--- src/rtl/mem_port_arbiter_pkg.sv ---
// Shared definitions for the unified-memory port arbiter: data/address widths,
// default memory latency, FSM state encoding, grant ids and a small helper.
package mem_port_arbiter_pkg;

    localparam int DEF_WORD_LEN     = 32;
    localparam int DEF_MEM_ADDR_LEN = 32;
    localparam int DEF_MEM_LATENCY  = 2;

    // Both the latency counter and the data-streak counter fit in 4 bits
    // because their legal ranges stop at 15.
    localparam int CNT_W = 4;

    typedef enum logic [1:0] {
        IDLE  = 2'd0,
        ISSUE = 2'd1,
        WAIT  = 2'd2,
        RESP  = 2'd3
    } arb_state_t;

    typedef enum logic {
        GNT_IF   = 1'b0,
        GNT_DATA = 1'b1
    } grant_t;

    // Increment that sticks at all-ones instead of wrapping.
    function automatic logic [CNT_W-1:0] sat_inc(input logic [CNT_W-1:0] v);
        return (v == '1) ? v : v + 1'b1;
    endfunction

endpackage

--- src/rtl/mem_port_arbiter_timer.sv ---
// Loadable down-counter used to time the WAIT phase of a memory access.
// done is high whenever the count has reached zero.
module mem_latency_timer
    import mem_port_arbiter_pkg::*;
#(
    parameter int W = CNT_W
) (
    input  logic         clk,
    input  logic         rst,
    input  logic         load,
    input  logic [W-1:0] load_val,
    input  logic         en,
    output logic         done
);

    logic [W-1:0] count;

    // Load has priority; otherwise count down while enabled, holding at zero.
    always_ff @(posedge clk) begin
        if (!rst) begin
            count <= '0;
        end else if (load) begin
            count <= load_val;
        end else if (en && (count != '0)) begin
            count <= count - 1'b1;
        end
    end

    assign done = (count == '0);

endmodule

--- src/rtl/mem_port_arbiter.sv ---
// Arbiter sharing one single-port memory between instruction fetch and the
// data-memory stage. One access is in flight at a time; each access walks
// IDLE -> ISSUE -> WAIT (MEM_LATENCY cycles) -> RESP. Data wins arbitration
// unless it has already taken MAX_DATA_STREAK consecutive grants while a
// fetch was waiting.
module mem_port_arbiter
    import mem_port_arbiter_pkg::*;
#(
    parameter int WORD_LEN        = DEF_WORD_LEN,
    parameter int ADDR_LEN        = DEF_MEM_ADDR_LEN,
    parameter int MEM_LATENCY     = DEF_MEM_LATENCY,
    parameter int MAX_DATA_STREAK = 4
) (
    input  logic                clk,
    input  logic                rst,
    input  logic                if_req,
    input  logic [ADDR_LEN-1:0] if_addr,
    output logic [WORD_LEN-1:0] if_rdata,
    output logic                if_ready,
    input  logic                mem_req,
    input  logic                mem_we,
    input  logic [ADDR_LEN-1:0] mem_addr,
    input  logic [WORD_LEN-1:0] mem_wdata,
    output logic [WORD_LEN-1:0] mem_rdata,
    output logic                mem_ready,
    output logic                ram_en,
    output logic                ram_we,
    output logic [ADDR_LEN-1:0] ram_addr,
    output logic [WORD_LEN-1:0] ram_wdata,
    input  logic [WORD_LEN-1:0] ram_rdata,
    output logic                freeze
);

    // The timer is loaded with MEM_LATENCY-1 so that it reads zero in the
    // last of the MEM_LATENCY WAIT cycles.
    localparam logic [CNT_W-1:0] LAT_LOAD   = CNT_W'(MEM_LATENCY - 1);
    localparam logic [CNT_W-1:0] MAX_STREAK = CNT_W'(MAX_DATA_STREAK);

    arb_state_t       state;
    arb_state_t       state_nxt;
    grant_t           gnt;
    logic             gnt_we;
    logic [CNT_W-1:0] streak;
    logic             arb_data;
    logic             arb_if;
    logic             timer_done;
    logic             last_wait;

    mem_latency_timer #(
        .W(CNT_W)
    ) u_timer (
        .clk     (clk),
        .rst     (rst),
        .load    (state == ISSUE),
        .load_val(LAT_LOAD),
        .en      (state == WAIT),
        .done    (timer_done)
    );

    assign last_wait = (state == WAIT) && timer_done;

    // State register.
    always_ff @(posedge clk) begin
        if (!rst) begin
            state <= IDLE;
        end else begin
            state <= state_nxt;
        end
    end

    // Next-state logic and the IDLE arbitration decision.
    always_comb begin
        state_nxt = state;
        arb_data  = 1'b0;
        arb_if    = 1'b0;
        case (state)
            IDLE: begin
                if (mem_req && (!if_req || (streak < MAX_STREAK))) begin
                    arb_data = 1'b1;
                end else if (if_req) begin
                    arb_if = 1'b1;
                end
                if (arb_data || arb_if) begin
                    state_nxt = ISSUE;
                end
            end
            ISSUE:   state_nxt = WAIT;
            WAIT:    state_nxt = timer_done ? RESP : WAIT;
            RESP:    state_nxt = IDLE;
            default: state_nxt = IDLE;
        endcase
    end

    // Data-streak counter: counts data grants that made a waiting fetch wait.
    always_ff @(posedge clk) begin
        if (!rst) begin
            streak <= '0;
        end else if (arb_data) begin
            streak <= if_req ? sat_inc(streak) : '0;
        end else if (arb_if) begin
            streak <= '0;
        end
    end

    // Latch the winner's request at grant; strobe the memory in the ISSUE cycle.
    always_ff @(posedge clk) begin
        if (!rst) begin
            gnt       <= GNT_IF;
            gnt_we    <= 1'b0;
            ram_addr  <= '0;
            ram_wdata <= '0;
            ram_en    <= 1'b0;
            ram_we    <= 1'b0;
        end else begin
            ram_en <= arb_data || arb_if;
            ram_we <= arb_data && mem_we;
            if (arb_data) begin
                gnt       <= GNT_DATA;
                gnt_we    <= mem_we;
                ram_addr  <= mem_addr;
                ram_wdata <= mem_wdata;
            end else if (arb_if) begin
                gnt       <= GNT_IF;
                gnt_we    <= 1'b0;
                ram_addr  <= if_addr;
                ram_wdata <= '0;
            end
        end
    end

    // Capture read data at the end of WAIT and pulse the owner's ready in RESP.
    always_ff @(posedge clk) begin
        if (!rst) begin
            if_ready  <= 1'b0;
            mem_ready <= 1'b0;
            if_rdata  <= '0;
            mem_rdata <= '0;
        end else begin
            if_ready  <= last_wait && (gnt == GNT_IF);
            mem_ready <= last_wait && (gnt == GNT_DATA);
            if (last_wait && !gnt_we) begin
                if (gnt == GNT_DATA) begin
                    mem_rdata <= ram_rdata;
                end else begin
                    if_rdata <= ram_rdata;
                end
            end
        end
    end

    assign freeze = (if_req && !if_ready) || (mem_req && !mem_ready);

    // The two completion pulses are mutually exclusive.
    always_ff @(posedge clk) begin
        if (rst) begin
            assert (!(if_ready && mem_ready));
        end
    end

    // The memory strobe only ever appears in the ISSUE state.
    always_ff @(posedge clk) begin
        if (rst) begin
            assert (!ram_en || (state == ISSUE));
        end
    end

endmodule

--- config.mk ---
export PLATFORM = asap7
export DESIGN_NAME = mem_port_arbiter
export DESIGN_NICKNAME = d
export VERILOG_FILES = /design/src/rtl/mem_port_arbiter_pkg.sv /design/src/rtl/mem_port_arbiter_timer.sv /design/src/rtl/mem_port_arbiter.sv
export SDC_FILE = /design/constraint.sdc
export NUM_CORES = 1
export LEC_CHECK = 0
export CAP_MARGIN = 25
export CORE_MARGIN = 1.5
export CORE_UTILIZATION = 38
export CORNER = BC
export CTS_CLUSTER_SIZE = 24
export DETAILED_ROUTE_END_ITERATION = 6
export DONT_BUFFER_PORTS = 1
export HOLD_SLACK_MARGIN = 3.0
export MAX_ROUTING_LAYER = M5
export PLACE_DENSITY_LB_ADDON = 0.05
export SLEW_MARGIN = 40
export SYNTH_ARGS = -nofsm -noshare
export SYNTH_HDL_FRONTEND = slang
export SYNTH_SLANG_ARGS = --single-unit
--- constraint.sdc ---
# times in ps, capacitances in fF
create_clock -name clk -period 480 [get_ports clk]
set_clock_uncertainty 15 [all_clocks]
set_input_delay 24 -clock clk [delete_from_list [all_inputs] [get_ports clk]]
set_output_delay 24 -clock clk [all_outputs]
set_load 10 [all_outputs]
Word-level counts from Yosys, hierarchy flattened

Index checks and enable logic that the tools add are counted.

Input port bits: 133
Register bits after elaboration: 144
Word-level logic and storage cells: 74
Output and inout port bits: 133

Magnitude comparators: 1
Equal/unequal tests: 6
Add/sub/neg operators: 2
Reduce and logical (&&, ||, !) cells: 26
Muxes and demuxes: 23
Bitwise logic cells: 2

Operators by type and width:

| operator                                             | count |
|---|---|
| 2-to-1 mux 32 bit                                    | 4 |
| 2-to-1 mux 4 bit                                     | 4 |
| 2-to-1 mux 1 bit                                     | 13 |
| logical AND 1 bit                                    | 9 |
| case mux 2 bit (4 select lines)                      | 1 |
| AND reduction 2 bit                                  | 3 |
| adder 4 x 1 -> 4 bit (second input constant)         | 1 |
| equality test 2 bit (second input constant)          | 2 |
| equality test 4 bit (second input constant)          | 1 |
| zero test 1 bit                                      | 4 |
| zero test 4 bit                                      | 1 |
| logical OR 1 bit                                     | 4 |
| < comparator 4 x 3 -> 1 bit (second input constant)  | 1 |
| nonzero test 2 bit                                   | 2 |
| nonzero test 4 bit                                   | 1 |
| subtractor 4 x 1 -> 4 bit (second input constant)    | 1 |
| inequality test 3 bit (second input constant)        | 1 |
| equality test 2 x 1 -> 1 bit (second input constant) | 1 |
| zero test 2 bit                                      | 1 |
| 2-to-1 mux 2 bit                                     | 1 |
| inequality test 2 bit (second input constant)        | 1 |
| NOT 1 bit                                            | 2 |
| OR reduction 2 bit                                   | 1 |

Depth between registers and ports, before layout

Gate-level depths: netlist of the first run.

Depth after elaboration: 8
Depth in mapped cells: 6
Depth with buffers taken out: 4

Modules after synthesis

From an unflattened synthesis of the first run, not the netlist that was laid out.

Cells, all modules: 681
Area total of the unflattened synthesis: 89.696 sq um

By module, submodules not included:

| module            | cells an instance | sequential area each (sq um) | instances | area an instance (sq um) |
|---|---|---|---|---|
| mem_port_arbiter  | 656               | 40.532                       | 1         | 86.343 |
| mem_latency_timer | 25                | 1.166                        | 1         | 3.353 |

Least setup slack after synthesis of the first run

OpenSTA, ideal clock, no wires.

Path kind: register -> register
Start: reg state[0]
End: reg ram_addr[2]
Stages on the path, launching flop included: 7
Period minus slack after synthesis: 194.8 ps
Path buffers: 2
Required time: 454.9 ps
Setup slack: 285.2 ps
Data arrival time: 169.7 ps
Library setup time: 10.1 ps
Path through: DFFHQNx1 > AND3x1 > BUFx6f > OAI21x1 > BUFx6f > AO221x1 > OA211x2

Longest elaborated chain between the ends: 3
Elaborated cells between the ends (all ways): 5
Those cells by class: 3 x mux; 2 x reduce/logical

RTL lines:

| what                                                           | RTL line                | RTL |
|---|---|---|
| start, declared                                                | mem_port_arbiter.sv:39  | `arb_state_t state;` |
| start signal, assigned                                         | mem_port_arbiter.sv:67  | `state <= state_nxt;` |
| zero test 2 bit (*)                                            | mem_port_arbiter.sv:76  | `case (state)` |
| 2-to-1 mux 1 bit                                               | mem_port_arbiter.sv:76  |  |
| 2-to-1 mux 32 bit / nonzero test 2 bit (equally long branches) | -                       |  |
| end signal, assigned                                           | mem_port_arbiter.sv:120 | `ram_addr <= mem_addr;` |
| end signal, assigned                                           | mem_port_arbiter.sv:125 | `ram_addr <= if_addr;` |
| end, declared                                                  | mem_port_arbiter.sv:28  | `output logic [ADDR_LEN-1:0] ram_addr,` |

Every way passes the cells marked *; elsewhere a longest branch is shown, timed or not.
A chain may end at the register's enable or synchronous reset.

Worst setup path in the final report of the first run

Start: reg u_timer.count[2]
End: reg if_rdata[5]

Longest elaborated chain between the ends: 4

RTL lines:

| what                          | RTL line                     | RTL |
|---|---|---|
| start, declared               | mem_port_arbiter_timer.sv:16 | `logic [W-1:0] count;` |
| start signal, assigned        | mem_port_arbiter_timer.sv:23 | `count <= load_val;` |
| start signal, assigned        | mem_port_arbiter_timer.sv:25 | `count <= count - 1'b1;` |
| zero test 4 bit               | mem_port_arbiter_timer.sv:29 | `assign done = (count == '0);` |
| logical AND 1 bit             | mem_port_arbiter.sv:60       | `assign last_wait = (state == WAIT) && timer_done;` |
| logical AND 1 bit             | mem_port_arbiter.sv:141      | `if (last_wait && !gnt_we) begin` |
| AND reduction 2 bit (no line) | -                            |  |
| end signal, assigned          | mem_port_arbiter.sv:145      | `if_rdata <= ram_rdata;` |
| end, declared                 | mem_port_arbiter.sv:18       | `output logic [WORD_LEN-1:0] if_rdata,` |

Every way passes these cells.

==> flow_summary_export.csv, run 1 <==
group,metric,value,unit
clock_tree,cts_buf_count,17,
synthesis,postSynthCellCount,641,
synthesis,synth_largest_type_area_fraction,0.487,
critical_path,worst_setup_path_endpoint,"if_rdata[5]",
timing,final_max_slew_viol_count,0,
synthesis,post_synth.cell_area_avg,0.134,sq um
grt,grt_start_max_net_pins,144,
synthesis,yosys_warnings,1,
critical_path,worstPathMaxFanout,34,
synthesis,synth_fp_nets,774,
cells_and_area,antenna_cells,0,
critical_path,setup.worst_path.start_class,"register",
grt,via_count_of_the_first_global_routing_pass,6099,
placement,dpl_cell_area,84.6,sq um
placement,place.detailed.hpwl,1.51,mm
clock_tree,clock_tree.buffer_depth,2,
timing,max_slew_margin,0.356,
synthesis,yosysUniqueCellTypes,23,
timing,worstMarginPinSlew,206,ps
synthesis,yosys_most_used_dff,"DFFHQNx1",
timing,final_period_minus_worst_setup_slack,314,ps
clock_tree,cts_hold_buffers,147,
timing,timing_hold_violations_final,46,
routing,ant_nets,0,
routing,dr_wl_m4,383,um
floorplanning,die_area,325,sq um
critical_path,end_kind,"register",
routing,post_drt_wl_per_cell,2.30,um
critical_path,worstReg2RegEnd,"if_rdata[5]",
placement,gp_weighted_congestion,0.606,
power,power_leakage,72.3,nW
clock_tree,tritoncts,"built",
cells_and_area,areaGrowthSynthToFinish,35.1,%
timing,fin_setup_tns,0,ps
routing,detailroute.wirelength.m3,1.06,mm
synthesis,ys_seq_elements,143,
placement,dpl.cell_count,697,
timing,fin_crit_sh,0.654,
floorplanning,placementRows,55,
power,worst_ir_drop_vdd,3.95,mV
routing,drt_first_pass_iters,4,
grt,global_route_wire_length_before_repair,3.27,mm
floorplanning,area_of_the_core_region,222,sq um
routing,wire_length_on_m2,810,um
critical_path,critical_path_class,"register to register",
cells_and_area,fillCellCount,1110,
clock_tree,clock_tree.htree_level_count,4,
clock_tree,post_cts_setup_buffer_count,0,
routing,post_drt_via_cell_ratio,6.82,
floorplanning,die_h,18.0,um
cells_and_area,area.sequential,41.7,sq um
critical_path,timing.critical_path.required,521,ps
floorplanning,floorplan.initialDensity,0.386,
grt,grt-ovfl-total,0,
routing,initialDrtViolationCount,151,
cells_and_area,multi_input_area,33.4,sq um
synthesis,synth_async_sr_flop_share,0,
placement,portBuffers,0,
routing,drc,0,
clock_tree,cts_root_buf,"BUFx4",
clock_tree,clkSlewWorstSetupHoldPaths,13,ps
clock_tree,tritoncts_num_sinks,143,
cells_and_area,postLayoutCellArea,116,sq um
critical_path,r2r_start,"u_timer.count[2]",
clock_tree,post_cts_resize_count,0,
timing,setup_violations,0,
critical_path,reg2regPathDepth,5,
critical_path,worst-endpoint-arrival,355,ps
synthesis,yosys-top-cells-count,"DFFHQNx1, INVx1, OA211x2",
critical_path,cp-startpoint,"u_timer.count[2]",
synthesis,yosys.area.top_type,"DFFHQNx1",
power,total_power,1.50,mW
timing,grt_setup_unrepaired,"no",
clock_tree,clock_latency,64,ps
synthesis,syn-cell-area,85.7,sq um
cells_and_area,fin_nets,1066,
critical_path,regToRegSetupSlack,166,ps
cells_and_area,post_route_cells_drive_above_1_share,0.571,
worst_hold_path,hp-class,"primary input to register",
routing,dr_total_vias,7206,
cells_and_area,instances_no_fill,1056,
floorplanning,die_x,18.0,um
grt,grtUsageTotal,0.104,
run,cap_viol_max_count,0,
timing,timing.fmax,3.19,GHz
floorplanning,floorplan.io_pins,266,
synthesis,synth_most_common_cell,"DFFHQNx1",
synthesis,synth_area_leaders,"DFFHQNx1, OA211x2, INVx1, AO221x1, OA21x2",
outcome,violations,"hold timing",
routing,wirelength,2.43,mm
power,cellPowerDensity,12900,nW/um^2
outcome,outcome,"complete, but fails checks",
synthesis,yosysSeqAreaShare,0.487,
timing,hold-worst-slack,-28.6,ps
[cell families after synthesis]
kind of cell,synth area share
compound gates,0.318
buf+inv,0.124
flops,0.487
simple gates,0.0674
xor+xnor,0.00374
[worst max-delay path, cell delays in order, from the launching register on]
cell and delay (ps):
DFFHQNx1 51, AND3x1 25, AND5x2 63, NAND2x1 73
OA211x2 48, BUFx2 15
[sequential cells by signal, indices dropped and copies added (netlist names)]
register       cells
if_rdata          32
mem_rdata         32
ram_addr          32
ram_wdata         32
u_timer.count      4
streak             3
state              2
gnt                1
gnt_we             1
if_ready           1
mem_ready          1
ram_en             1
ram_we             1
[through the flow]
step,util,worst slack (ps),hold WS [ps]
after floorplan,-,285,10.6
after global placement,0.381,174,11.7
after detailed placement,0.381,173,11.6
after CTS,0.461,169,-46.1
after global routing,0.521,152,-31.2
final,0.521,166,-28.6
[metal layers]
metal,up-vias,share of wire,GRT usage
M5,0,0.072,0.0395
M4,169,0.16,0.0635
M3,594,0.44,0.138
M7,-,0,-
M1,2818,-,-
M6,0,0,-
M2,3625,0.33,0.157
[layout make-up]
class / count / share of cell area
repair buffers: 329 / 0.209
clock inverters: 10 / 0.0170
clock buffers: 22 / 0.0452
flip-flops and latches: 143 / 0.360
well taps: 110 / 0.0277
multi-input cells: 302 / 0.288
inverters: 140 / 0.0529
[power breakdown]
| part | switching [mW] | leakage [nW] | internal (mW) |
|---|---|---|---|
| logic | 0.260 | 42.9 | 0.152 |
| clock network | 0.217 | 6.09 | 0.331 |
| registers | 0.0147 | 23.4 | 0.521 |
[how the worst min path moves through the flow]
stage	from	to	slack, ps	depth (start not counted)
after detailed placement	mem_we	ram_we	12	1
after global routing	mem_wdata[11]	ram_wdata[11]	-31	3
after CTS	ram_rdata[27]	if_rdata[27]	-46	1
after global placement	mem_we	ram_we	12	1
final	mem_wdata[8]	ram_wdata[8]	-29	3
after floorplan	mem_we	ram_we	11	1
[placed cells by master, fill, tap and decap left out]
cell type       n
DFFHQNx1      142
AO221x1        32
AND2x2          6
AND3x1          8
CKINVDCx8       1
NAND3x1         1
OA211x2        96
AO22x1          2
CKINVDCx6p67    2
DFFHQNx2        1
AO21x1         34
CKINVDCx5p33    1
AO32x1         32
NOR2x1          1
INVx3           1
BUFx10         16
INVx5           4
AOI21x1         1
OR2x2          33
INVx1         140
BUFx4f          1
BUFx4           1
NAND2x1         3
INVx8           1
BUFx24          4
AND4x1          5
BUFx6f          2
BUFx2         325
AND5x2          1
AND5x1          3
OAI21x1         2
XNOR2x2         2
OA21x2         40
BUFx3           2
No activity file was read; power rests on OpenSTA's default activity.
==> run 2: changes to the inputs <==
==> constraint.sdc (replaced) <==
# times in ps, capacitances in fF
create_clock -name clk -period 300 [get_ports clk]
set_clock_uncertainty 15 [all_clocks]
set_input_delay 15 -clock clk [delete_from_list [all_inputs] [get_ports clk]]
set_output_delay 15 -clock clk [all_outputs]
set_load 10 [all_outputs]
==> run 2 against run 1 <==
Net effect:
- the run still ends with hold timing unresolved
- combinational power up 61%
- sequential share of layout area about the same
- clock-buffer cell count down 1
- via count up 0.79%
- critical path depth up 2
- worst hold slack worse by 7.8 ps
- critical path type unchanged
- wire length about the same
- global-route usage up 0.13 points
- total power up 54%
- critical endpoint is now ram_wdata[3]
- maximum frequency up 19%
- flip-flop and latch count unchanged
- final area down 0.13%
==> flow_summary_export.csv, run 2 (synthesized netlist as in run 1, its figures left out) <==
group,metric,value,unit
cells_and_area,area.sequential,41.7,sq um
worst_hold_path,worstHoldStart,"mem_wdata[4]",
routing,post_drt_via_cell_ratio,6.82,
outcome,outcome,"complete, but fails checks",
critical_path,worst-endpoint-arrival,308,ps
routing,wire_length_on_m2,821,um
placement,gp_weighted_congestion,0.598,
routing,ant_nets,0,
floorplanning,die_area,325,sq um
routing,post_drt_wl_per_cell,2.29,um
timing,timing_hold_violations_final,109,
floorplanning,die_h,18.0,um
critical_path,cp-startpoint,"state[0]",
cells_and_area,areaGrowthSynthToFinish,34.9,%
critical_path,setup.worst_path.start_class,"register",
floorplanning,placementRows,55,
power,netSwitchingFraction,0.344,
timing,max_slew_margin,0.502,
cells_and_area,utilization,0.521,
cells_and_area,fin_nets,1075,
grt,grtUsageTotal,0.105,
power,worst_ir_drop_vdd,5.27,mV
cells_and_area,post_route_cells_drive_above_1_share,0.574,
routing,dr_total_vias,7263,
timing,timing.fmax,3.79,GHz
power,internal-power,1.51,mW
critical_path,max_stage_delay,53,ps
timing,final_max_slew_viol_count,0,
cells_and_area,most-common-layout-cells,"BUFx2, DFFHQNx1, INVx1, OA211x2, OA21x2",
critical_path,cell_occurring_most_often_along_the_worst_timing_path,"BUFx2",
power,power.combinational.fraction,0.288,
routing,drc,0,
critical_path,critical_path_class,"register to register",
clock_tree,cts_root_buf,"BUFx4",
run,cap_viol_max_count,0,
critical_path,cpLargestDelayFamily,"simple AND/OR/NAND/NOR gates",
power,power_leakage,72.4,nW
clock_tree,clkSlewWorstSetupHoldPaths,15,ps
clock_tree,tritoncts,"built",
critical_path,end_kind,"register",
grt,global_route_wire_length_before_repair,3.30,mm
floorplanning,die_x,18.0,um
timing,final_period_minus_worst_setup_slack,264,ps
outcome,violations,"hold timing",
floorplanning,floorplan.io_pins,266,
worst_hold_path,hp-class,"primary input to register",
clock_tree,clock_tree.buffer_depth,2,
routing,initialDrtViolationCount,218,
placement,place.detailed.hpwl,1.52,mm
cells_and_area,multi_input_area,33.4,sq um
critical_path,r2r_start,"state[0]",
timing,setup_violations,0,
clock_tree,post_cts_setup_buffer_count,0,
critical_path,worst-path-buf-inv,3,
timing,fin_crit_sh,0.879,
floorplanning,area_of_the_core_region,222,sq um
routing,dr_wl_m4,358,um
floorplanning,floorplan.initialDensity,0.386,
cells_and_area,final_common_cell,"BUFx2",
clock_tree,clock_tree.htree_level_count,4,
grt,grt_start_max_net_pins,144,
critical_path,timing.critical_path.required,344,ps
critical_path,worstPathMaxFanout,34,
timing,hold-worst-slack,-36.4,ps
critical_path,slowest_stage,"DFFHQNx1",
routing,wirelength,2.43,mm
power,power_frac_seq,0.372,
cells_and_area,antenna_cells,0,
timing,fin_setup_tns,0,ps
placement,dpl.cell_count,705,
timing,worstMarginPinSlew,159,ps
clock_tree,tritoncts_num_sinks,143,
cells_and_area,fillCellCount,1085,
grt,grt-ovfl-total,0,
timing,grt_setup_unrepaired,"no",
power,cellPowerDensity,20000,nW/um^2
clock_tree,clock_latency,61,ps
power,clock_network_fraction_of_total_power,0.340,
placement,portBuffers,0,
critical_path,regToRegSetupSlack,36,ps
critical_path,critical_path.cell_chain,"AND2x2 > OAI21x1 > AND2x2 > AO32x1 > BUFx2 > BUFx2 > BUFx2",
routing,detailroute.wirelength.m3,1.07,mm
clock_tree,cts_buf_count,17,
cells_and_area,instances_no_fill,1065,
routing,drt_first_pass_iters,4,
power,switching_power,0.793,mW
grt,via_count_of_the_first_global_routing_pass,6170,
-- run 2: changes by cell type in the layout (fill, tap and decap cells not counted), sizes merged --
cell,change
BUF,+8
CKINVDC,-1
INV,+2
-- run 2: power groups by stage --
stage,clock network [mW],logic [mW],registers [mW]
after floorplan,0,0.526,0.879
after global placement,0,0.535,0.881
after detailed placement,0,0.536,0.881
after CTS,0.790,0.590,0.858
after global routing,0.814,0.688,0.860
final,0.785,0.665,0.858
-- run 2: repair_timing --
action	in CTS	in global routing
hold endpoints to repair	143	143
gates resized for setup	0	0
hold buffers	149	179
-- run 2: worst register-to-register path, stage by stage (launching register included) --
cell and delay (ps):
DFFHQNx1 53, AND2x2 24, OAI21x1 31, AND2x2 50, AO32x1 47, BUFx2 15
BUFx2 13, BUFx2 13
-- run 2: worst paths after layout --
| kind | to | cells after the start |
|---|---|---|
| setup / recovery | ram_wdata[3] | 7 |
| hold / removal | ram_wdata[4] | 3 |
| setup reg to reg | ram_wdata[3] | 7 |
| hold reg to reg | if_ready | 1 |
-- run 2: final cells by class --
class	count	share of cell area
clock inverter	11	0.0172
tap	110	0.0277
timing repair buffer	338	0.216
inverter	140	0.0530
clock buffer	21	0.0372
sequential	143	0.361
multi-input combinational	302	0.289
-- run 2: through the flow --
stage	worst slack [ps]	hold WS [ps]	cell area [sq um]	power [mW]
after global routing	26.0	-38.3	116	2.36
after detailed placement	62.6	2.73	85.3	1.42
after global placement	64.2	2.46	85.3	1.42
after floorplan	105	1.57	85.7	1.40
final	36.4	-36.4	116	2.31
after CTS	58.5	-55.3	102	2.24
-- run 2: routing by layer --
layer,track usage,part of all wire,vias up
M1,-,-,2836
M2,0.157,0.34,3727
M3,0.143,0.44,546
M4,0.0585,0.15,154
M5,0.0438,0.076,0
M6,-,0,0
M7,-,0,-
